===== src/rtl/ifu_pkg.sv =====
// Shared types and constants for the instruction fetch unit.
//   fetch_entry_t : buffered {pc, instr} pair
//   ifu_state_e   : RUN (fetching) / DRAIN (discarding stale responses)
//   INSTR_BYTES   : PC increment per fetched word
//   *_LSB/*_MSB   : instruction field slice positions
package ifu_pkg;

  localparam int INSTR_BYTES = 4;

  localparam int OPCODE_LSB = 0;
  localparam int OPCODE_MSB = 6;
  localparam int FUNC3_LSB  = 12;
  localparam int FUNC3_MSB  = 14;
  localparam int FUNC7_LSB  = 25;
  localparam int FUNC7_MSB  = 31;

  typedef struct packed {
    logic [31:0] pc;
    logic [31:0] instr;
  } fetch_entry_t;

  typedef enum logic {
    RUN   = 1'b0,
    DRAIN = 1'b1
  } ifu_state_e;

endpackage


===== src/rtl/ifu_fifo.sv =====
// DEPTH-entry synchronous FIFO of fetch_entry_t with a flush input.
// Ports:
//   clk, rst_n : clock, asynchronous active-low reset
//   flush      : empties the FIFO; overrides push and pop in the same cycle
//   push/wdata : write an entry (caller guarantees not full)
//   pop        : remove the head entry (caller guarantees not empty)
//   rdata      : head entry (all-zero after reset)
//   empty      : no entries held
//   count      : current occupancy (0..DEPTH)
module ifu_fifo
  import ifu_pkg::*;
#(
  parameter int DEPTH = 2,
  localparam int AW = $clog2(DEPTH),
  localparam int CW = AW + 1
) (
  input  logic         clk,
  input  logic         rst_n,
  input  logic         flush,
  input  logic         push,
  input  fetch_entry_t wdata,
  input  logic         pop,
  output fetch_entry_t rdata,
  output logic         empty,
  output logic [CW-1:0] count
);

  fetch_entry_t  mem [DEPTH];
  logic [AW-1:0] wr_ptr;
  logic [AW-1:0] rd_ptr;

  // Storage is reset so the head (and the field outputs derived from it)
  // reads as zero out of reset.
  always_ff @(posedge clk or negedge rst_n) begin
    if (!rst_n) begin
      mem    <= '{default: '0};
      wr_ptr <= '0;
      rd_ptr <= '0;
      count  <= '0;
    end else if (flush) begin
      wr_ptr <= '0;
      rd_ptr <= '0;
      count  <= '0;
    end else begin
      if (push) begin
        mem[wr_ptr] <= wdata;
        wr_ptr      <= wr_ptr + AW'(1);
      end
      if (pop) begin
        rd_ptr <= rd_ptr + AW'(1);
      end
      count <= count + CW'(push) - CW'(pop);
    end
  end

  assign rdata = mem[rd_ptr];
  assign empty = (count == '0);

endmodule


===== src/rtl/instr_fetch_unit.sv =====
// Instruction fetch stage: holds the PC, issues in-order word requests to
// instruction memory under a credit limit of DEPTH, buffers responses and
// presents the head instruction with opcode/func3/func7 pre-split.
// Redirects flush the buffer; responses to pre-redirect requests are
// discarded in the DRAIN state.
// Optional build macro IFU_MISALIGN_CHK_EN adds the fetch_misaligned output
// (set by a misaligned redirect, blocks fetching until an aligned redirect).
// Without it, redirect_pc[1:0] is ignored (treated as 2'b00).
// Ports:
//   clk, rst_n                      : clock, asynchronous active-low reset
//   imem_req_valid/addr/ready       : memory request channel
//   imem_rsp_valid/data             : in-order memory responses
//   redirect_valid/pc               : control-flow redirect pulse and target
//   instr_valid/ready, instr, instr_pc : head of the instruction buffer
//   opcode, func3, func7            : fields of the head instruction
module instr_fetch_unit
  import ifu_pkg::*;
#(
  parameter logic [31:0] RESET_PC = 32'h0000_0000,
  parameter int          DEPTH    = 2
) (
  input  logic        clk,
  input  logic        rst_n,
  output logic        imem_req_valid,
  output logic [31:0] imem_req_addr,
  input  logic        imem_req_ready,
  input  logic        imem_rsp_valid,
  input  logic [31:0] imem_rsp_data,
  input  logic        redirect_valid,
  input  logic [31:0] redirect_pc,
  output logic        instr_valid,
  input  logic        instr_ready,
  output logic [31:0] instr,
  output logic [31:0] instr_pc,
  output logic [6:0]  opcode,
  output logic [2:0]  func3,
  output logic [6:0]  func7
`ifdef IFU_MISALIGN_CHK_EN
  ,
  output logic        fetch_misaligned
`endif
);

  localparam int CW = $clog2(DEPTH) + 1;

  ifu_state_e    state;
  ifu_state_e    state_d;
  logic [31:0]   fetch_pc;
  logic [31:0]   rsp_pc;
  logic [31:0]   redir_target;
  logic [CW-1:0] outstanding;
  logic [CW-1:0] out_d;
  logic [CW-1:0] occ;
  logic [CW-1:0] occ_d;
  logic [CW:0]   credit_used;
  logic          accept;
  logic          push;
  logic          pop;
  logic          block_d;
  logic          req_valid_d;
  logic          fifo_empty;
  fetch_entry_t  push_entry;
  fetch_entry_t  head;

`ifdef IFU_MISALIGN_CHK_EN
  logic misaligned_d;

  assign redir_target = redirect_pc;
  assign misaligned_d = redirect_valid ? (redirect_pc[1:0] != 2'b00) : fetch_misaligned;
  assign block_d      = misaligned_d;

  always_ff @(posedge clk or negedge rst_n) begin
    if (!rst_n) begin
      fetch_misaligned <= 1'b0;
    end else begin
      fetch_misaligned <= misaligned_d;
    end
  end
`else
  logic [1:0] unused_redirect_low;

  assign unused_redirect_low = redirect_pc[1:0];
  assign redir_target        = {redirect_pc[31:2], 2'b00};
  assign block_d             = 1'b0;
`endif

  assign accept = imem_req_valid & imem_req_ready;
  // A redirect overrides any same-cycle push or pop.
  assign push   = imem_rsp_valid & (state == RUN) & ~redirect_valid;
  assign pop    = instr_valid & instr_ready & ~redirect_valid;

  // Every response retires one outstanding request, whether kept or dropped.
  assign out_d = outstanding + CW'(accept) - CW'(imem_rsp_valid);
  assign occ_d = redirect_valid ? '0 : (occ + CW'(push) - CW'(pop));

  always_comb begin
    state_d = state;
    if (redirect_valid) begin
      state_d = (out_d != '0) ? DRAIN : RUN;
    end else if ((state == DRAIN) && (out_d == '0)) begin
      state_d = RUN;
    end
  end

  // The request valid is registered from next-cycle occupancy and credit, so
  // it evaluates the credit rule on the state the request cycle will see.
  // An unaccepted request never loses credit (pushes only trade outstanding
  // for occupancy), so it holds until accepted or redirected.
  assign credit_used = {1'b0, occ_d} + {1'b0, out_d};
  assign req_valid_d = (state_d == RUN) & ~block_d & (credit_used < (CW+1)'(DEPTH));

  always_ff @(posedge clk or negedge rst_n) begin
    if (!rst_n) begin
      state          <= RUN;
      fetch_pc       <= RESET_PC;
      rsp_pc         <= RESET_PC;
      outstanding    <= '0;
      imem_req_valid <= 1'b0;
    end else begin
      state          <= state_d;
      outstanding    <= out_d;
      imem_req_valid <= req_valid_d;
      if (redirect_valid) begin
        fetch_pc <= redir_target;
        rsp_pc   <= redir_target;
      end else begin
        if (accept) fetch_pc <= fetch_pc + 32'(INSTR_BYTES);
        if (push)   rsp_pc   <= rsp_pc + 32'(INSTR_BYTES);
      end
    end
  end

  assign imem_req_addr    = fetch_pc;
  assign push_entry.pc    = rsp_pc;
  assign push_entry.instr = imem_rsp_data;

  ifu_fifo #(
    .DEPTH(DEPTH)
  ) u_fifo (
    .clk   (clk),
    .rst_n (rst_n),
    .flush (redirect_valid),
    .push  (push),
    .wdata (push_entry),
    .pop   (pop),
    .rdata (head),
    .empty (fifo_empty),
    .count (occ)
  );

  assign instr_valid = ~fifo_empty;
  assign instr       = head.instr;
  assign instr_pc    = head.pc;
  assign opcode      = head.instr[OPCODE_MSB:OPCODE_LSB];
  assign func3       = head.instr[FUNC3_MSB:FUNC3_LSB];
  assign func7       = head.instr[FUNC7_MSB:FUNC7_LSB];

endmodule


===== config.mk =====
export PLATFORM = asap7
export DESIGN_NAME = instr_fetch_unit
export DESIGN_NICKNAME = d
export VERILOG_FILES = /design/src/rtl/ifu_pkg.sv /design/src/rtl/ifu_fifo.sv /design/src/rtl/instr_fetch_unit.sv
export SDC_FILE = /design/constraint.sdc
export NUM_CORES = 1
export LEC_CHECK = 0
export ABC_CLOCK_PERIOD_IN_PS = 410
export BUFFER_PORTS_ARGS = -buffer_cell BUFx4_ASAP7_75t_R
export CAP_MARGIN = 0
export CORE_MARGIN = 2
export CORE_UTILIZATION = 40
export CORNER = TC
export CTS_CLUSTER_SIZE = 25
export DETAILED_ROUTE_END_ITERATION = 12
export PLACE_DENSITY = 0.61
export SYNTH_ARGS = -nofsm -noshare
export SYNTH_HDL_FRONTEND = slang
export SYNTH_SLANG_ARGS = --single-unit

===== constraint.sdc =====
# times in ps, capacitances in fF
create_clock -name clk -period 410 [get_ports clk]
set_input_delay 41 -clock clk [delete_from_list [all_inputs] [get_ports clk]]
set_output_delay 41 -clock clk [all_outputs]
set_load 2 [all_outputs]

==> results by group, run 1 <==
CTS
  • Sink Count: 192
  • H-tree depth: 4
  • Clk root buf: BUFx4
  • Clk buf depth: 2
  • CTS tree: done
  • Total CTS buffers: 17
  • Clock slew at reported path FFs: 20 ps
  • Setup Buffers After CTS: 0
  • Clock latency on the worst-skew pair: between 80 and 90 ps

Synthesis
  • Mapped Cells: ~1100
  • Count of different cell masters after synthesis: 32
  • Synth Warn #: 1
  • Synthesized area: between 150 and 200 sq um
  • Syn avg cell area: between 0.1 and 0.15 sq um
  • Register area share after synthesis: 0.481
  • Number of synthesized register bits: 192
  • Synth top area share: 0.481
  • Main area contributors after synthesis: DFFASRHQNx1 (48%), OA21x2 (8.7%), AO21x1 (7.9%)
  • Cell taking the most area after synthesis: DFFASRHQNx1

Power and ir drop
  • PwrDens: 13400 nW/um^2
  • Lkg Pwr: 0.131 uW
  • Maximum VDD drop: 0.00384 V

Route
  • WL per Instance: between 2 and 2.5 microns
  • Detail Route Antenna Nets: 0
  • Drt initial violations: 304
  • Final WL: 3670 microns
  • Via count: 11500
  • Vias/cell: slightly below 7
  • DRC: 0
  • Initial DRT Pass Iterations: 4

Layout
  • Diodes inserted: 0
  • Fin nets: 1598
  • Share of layout cells above drive strength 1: 0.350
  • Register Area: 72.8 sq um
  • Area of the multi-input gates: between 60 and 70 sq um
  • Commonest non-fill, non-tap cells in the layout: DFFASRHQNx1 (192), TIEHIx1 (192), BUFx4 (178), AO21x1 (137), INVx1 (131)
  • Syn-to-layout area delta: 26.8%
  • Fill cells: 1981
  • Final std cells w/o fill: 1683

Critical path
  • Worst path max stage delay: 75 ps
  • RR Endpoint: rsp_pc[25]
  • Setup Crit Path Kind: reg2out
  • Crit path capture: instr[1]
  • Worst-path cell chain: BUFx10, NAND2x1, OA21x2, BUFx4
  • Critical path's slowest cell: DFFASRHQNx1
  • Crit path DAT: 314 ps
  • Required @ worst endpoint: 369 ps
  • Crit path launch: u_fifo.rd_ptr
  • Critical Path End Type: output port
  • CP Max Fanout: 54
  • Reg2reg start: rsp_pc[2]
  • Worst r2r path cells: 6
  • R2r setup slk: 63 ps
  • Startpoint types: register

Timing
  • Worst Slack Setup Final: 55.1 ps
  • Post-Route Skew: a little under 7 ps
  • Final Hold Viols: 0
  • Final period utilization: 0.866
  • Setup tns final: 0 ps
  • Max-slew violations: 0
  • F_max: approximately 2.8 GHz
  • Min Tclk post-route: around 350 ps
  • Hold slack: 7.98 ps
  • Worst slew margin: 0.221
  • Worst slew pin tran: 249 ps
  • Final setup fails: 0
  • RSZ-0062 raised after global routing: no

Global routing
  • Vias in the first global route: 10500
  • Total GRT Usage: 0.0796
  • First-pass GRT wire length: between 5000 and 6000 microns
  • Total grt overflow: 0
  • Largest net degree at the start of global routing: 90

Placed design
  • Setup WS pre-CTS: 73.8 ps
  • HPWL Detailed: 2540 microns
  • Dpl cells: about 1500
  • I/O Buffers: ~180
  • Gpl congestion: 0.560

Floorplanning
  • I/O pins: 185
  • Core ar.: between 300 and 400 sq um
  • Initial core utilization: 0.407
  • Die X: 23.4 microns
  • Row count: 71
  • Die ar.: 549 sq um
  • Die Ht: roughly 23 microns

Status
  • Status: completed

Job
  • Max cap viols: 0

Hold path
  • Min-delay worst type: in2reg
  • Critical hold path startpoint: redirect_pc[13]
-- metal layers --
layer,up-vias,GRT usage,wire (microns)
M7,-,0,0
M6,0,0,0
M5,0,0.0193,99
M4,102,0.0359,396
M3,634,0.148,1660
M2,6444,0.189,1510
M1,4300,-,-
-- worst min-delay path by stage --
| stage | endpoint | cells past startpoint |
|---|---|---|
| after detailed placement | u_fifo.mem[108] | 1 |
| after CTS | imem_req_addr[14] | 4 |
| after floorplan | imem_req_addr[10] | 0 |
| after global placement | u_fifo.mem[5] | 1 |
| final | rsp_pc[13] | 3 |
| after global routing | u_fifo.mem[25] | 4 |
-- state kept, by name, indices dropped and copies added (netlist names) --
| name | count |
|---|---|
| outstanding | 2 |
| u_fifo.count | 2 |
| state | 1 |
| u_fifo.wr_ptr | 1 |
| rsp_pc | 30 |
| imem_req_addr | 30 |
| u_fifo.mem | 124 |
| u_fifo.rd_ptr | 1 |
| imem_req_valid | 1 |
-- metrics by stage --
step / total power (uW) / area [sq um] / util
after detailed placement: 2140 / 178 / 0.478
after global routing: 2680 / 192 / 0.516
after CTS: 2590 / 191 / 0.515
after global placement: 2140 / 178 / 0.478
final: 2570 / 192 / 0.516
after floorplan: 1800 / 160 / -
-- synth_stat cells (all sizes together) --
cell type	instances
DFFASRHQN	192
AO21	137
INV	132
OA21	129
NAND2	116
BUF	90
AND3	46
NOR2	43
OR4	31
OR3	28
AND2	27
OAI21	23
XNOR2	19
OR5	12
AO32	11
AO22	8
AOI21	8
AO221	7
OR2	7
NOR3	4
NAND3	3
OA211	3
AND4	2
AO222	2
AOI211	2
OA31	1
TIEHI	1
TIELO	1
XOR2	1
-- critical path: cells and delay by family, from the launching register on --
| kind | cells | cell delay (ps) |
|---|---|---|
| AND/OR/NAND/NOR | 1 | 30 |
| AO/OA/AOI/OAI | 1 | 27 |
| flip-flops | 1 | 75 |
| buffers and inverters | 2 | 69 |
-- cells by family (layout without fill, tap and decap cells) --
kind of cell	after synthesis	in the layout	share of synthesized area
compound gates	331	331	0.221
simple gates	319	319	0.193
buf+inv	222	483	0.0824
flops	192	192	0.481
xor+xnor	20	20	0.0214
other cells	2	196	0.000579
-- what timing repair did --
| item | CTS | global route |
|---|---|---|
| resized for setup | 0 | 0 |
| hold buffers | 114 | 5 |
| hold endpoints to repair | 170 | 7 |
-- report_power, final --
group | total (uW) | switching, uW | internal (uW)
Sequential | 957 | 140 | 818
Clock | 432 | 213 | 219
Combinational | 1180 | 525 | 657
-- final cells by class --
class                   count  share of cell area
clock buffers              23              0.0217
clock inverters             9             0.00570
inverters                 132              0.0302
multi-input cells         670               0.344
flip-flops and latches    192               0.380
well taps                 142              0.0216
tie cells                 196              0.0447
repair buffers            319               0.153
Note: power is estimated with default switching activity, not from simulation.
==> run 2, diff against run 1 <==
--- a/config.mk
+++ b/config.mk
@@ -13,7 +13,8 @@
 export CORNER = TC
 export CTS_CLUSTER_SIZE = 25
 export DETAILED_ROUTE_END_ITERATION = 12
-export PLACE_DENSITY = 0.61
 export SYNTH_ARGS = -nofsm -noshare
 export SYNTH_HDL_FRONTEND = slang
+export SYNTH_HIERARCHICAL = 1
+export SYNTH_MINIMUM_KEEP_SIZE = 0
 export SYNTH_SLANG_ARGS = --single-unit
==> results by group, run 2 <==
Status
  • Status: completed

Power and ir drop
  • Maximum VDD drop: between 0.003 and 0.004 V
  • Share of total power in the clock network: 0.179
  • PwrDens: 12500 nW/um^2
  • Internal Dissipation: between 1500 and 2000 uW
  • Sequential share of power: 0.383
  • Switching Share: 0.329
  • Gate power share: 0.438
  • Lkg Pwr: around 0.14 uW
  • Tot Pwr: 2450 uW
  • P_sw: 806 uW

Synthesis
  • Synth top area share: 0.470
  • Count of different cell masters after synthesis: 43
  • Ys flop type: DFFASRHQNx1
  • Synth cell count leaders: DFFASRHQNx1 (196), INVx1 (141), NOR2x1 (129)
  • Number of synthesized register bits: 196
  • Register area share after synthesis: 0.470
  • Syn avg cell area: 0.143 sq um
  • Synth Warn #: 33
  • Async SR Flop Fraction: 1.00
  • Most frequent cell after synthesis: DFFASRHQNx1
  • Synthesized area: 158 sq um
  • Main area contributors after synthesis: DFFASRHQNx1 (47%), NOR2x1 (7.1%), AO21x1 (5.8%)
  • Cell taking the most area after synthesis: DFFASRHQNx1
  • Mapped Cells: 1105

Timing
  • Min Tclk post-route: 389 ps
  • Post-Route Skew: 5.37 ps
  • Max-slew violations: 0
  • F_max: 2.57 GHz
  • RSZ-0062 raised after global routing: no
  • Final period utilization: 0.949
  • Worst slew margin: 0.377
  • Worst slew pin tran: 199 ps
  • Setup tns final: 0 ps
  • Worst Slack Setup Final: around 21 ps
  • Hold slack: 6.84 ps
  • Final setup fails: 0
  • Final Hold Viols: 0

CTS
  • Clock latency on the worst-skew pair: 88 ps
  • Total CTS buffers: 17
  • H-tree depth: 4
  • Clk buf depth: 2
  • Clock slew at reported path FFs: between 15 and 20 ps
  • Clk root buf: BUFx4
  • Setup Buffers After CTS: 0
  • CTS tree: done
  • Sink Count: 196
  • Hold-fix buffers, CTS: 110

Layout
  • Register Area: 74.3 sq um
  • Share of layout cells above drive strength 1: 0.363
  • Syn-to-layout area delta: 23.9%
  • Largest reg by FF count: u_fifo/mem
  • Diodes inserted: 0
  • Area of the multi-input gates: 68.0 sq um
  • Fill cells: between 2000 and 2500
  • Commonest non-fill, non-tap cells in the layout: DFFASRHQNx1 (196), TIEHIx1 (196), BUFx4 (180), INVx1 (141), NOR2x1 (129)
  • Fin nets: ~1600
  • Max reg flops: 128

Global routing
  • Total grt overflow: 0
  • Total GRT Usage: 0.0732
  • Vias in the first global route: just under 10000
  • First-pass GRT wire length: 5380 microns
  • Largest net degree at the start of global routing: 87

Hold path
  • Min-delay worst type: in2reg
  • Hold-critical path depth: 4

Critical path
  • Critical path's slowest cell: DFFASRHQNx1
  • Worst r2r path cells: 7
  • Critical Path End Type: output port
  • R2r setup slk: 52 ps
  • Setup Crit Path Kind: reg2out
  • Stages on worst setup path: 4
  • Critical path buffer and inverter count: 2
  • Crit-path leading delay family: buffers and inverters
  • Startpoint types: register
  • Required @ worst endpoint: 369 ps
  • Crit path DAT: between 300 and 400 ps
  • CP Max Fanout: 86
  • Worst-path cell chain: BUFx6f, NAND2x1, OA21x2, BUFx4
  • Worst path max stage delay: about 65 ps

Route
  • DRC: 0
  • Detail Route Antenna Nets: 0
  • Initial DRT Pass Iterations: 4
  • WL per Instance: 2.04 microns
  • Vias/cell: ~6.4
  • Via count: 11000
  • Drt initial violations: 327
  • Final WL: 3470 microns

Placed design
  • Setup WS pre-CTS: 63.9 ps
  • I/O Buffers: 180
  • HPWL Detailed: 2450 microns
  • Gpl congestion: roughly 0.56

Floorplanning
  • Core ar.: about 390 sq um
  • Die Ht: 23.9 microns
  • Initial core utilization: 0.405
  • Die X: 23.9 microns
  • I/O pins: 185
  • Row count: 73
  • Die ar.: approximately 570 sq um

Job
  • Max cap viols: 0
run 2: kinds of logic (layout without fill, tap and decap cells):
group | Yosys count | after routing | share of synthesized area
AOI/OAI and AO/OA | 284 | 284 | 0.182
xor gates and xnor gates | 42 | 42 | 0.0430
buffers and inverters | 228 | 482 | 0.0992
DFF | 196 | 196 | 0.470
other | 3 | 202 | 0.000830
and+or+nand+nor | 352 | 352 | 0.205
run 2: area by class of cell:
class / count / area share
Clock inverter: 8 / 0.00506
Timing Repair Buffer: 308 / 0.148
Clock buffer: 23 / 0.0220
Multi-Input combinational cell: 678 / 0.347
Tap cell: 146 / 0.0217
Tie cell: 202 / 0.0451
Inverter: 143 / 0.0322
Sequential cell: 196 / 0.379
run 2: worst paths after layout:
kind,startpoint,endpoint
max,u_fifo/rd_ptr,opcode[1]
max in group asynchronous,rst_n,u_fifo/mem[97]
min,redirect_pc[20],imem_req_addr[20]
min reg2reg,state,state
min in group asynchronous,rst_n,u_fifo/mem[67]
max reg2reg,state,u_fifo/mem[49]
run 2: through the flow:
stage                      util  instance area [sq um]  cells
after global placement    0.467                    182   1560
after floorplan               -                    167   1304
final                     0.501                    196   1704
after detailed placement  0.467                    182   1560
after CTS                 0.501                    196   1701
after global routing      0.501                    196   1704
run 2: worst min-delay path: stages:
cell and delay [ps]:
BUFx2 15, BUFx4 24, NAND2x1 18, OAI21x1 11
run 2: per-layer routing:
layer | wire length [microns] | track usage | vias to the layer above
M1 | - | - | 4260
M2 | 1440 | 0.174 | 6071
M3 | 1590 | 0.137 | 565
M4 | 347 | 0.0306 | 93
M5 | 100 | 0.0182 | 0
M6 | 0 | 0 | 0
M7 | 0 | 0 | -
run 2: power by group through the flow:
| stage | logic [uW] | clock network [uW] | registers, uW |
|---|---|---|---|
| 6_report | 1070 | 438 | 939 |
| 3_5_place_dp | 1070 | 0 | 952 |
| 4_1_cts | 1090 | 447 | 940 |
| 5_1_grt | 1140 | 462 | 951 |
| 3_3_place_gp | 1060 | 0 | 951 |
| 2_1_floorplan | 765 | 0 | 935 |
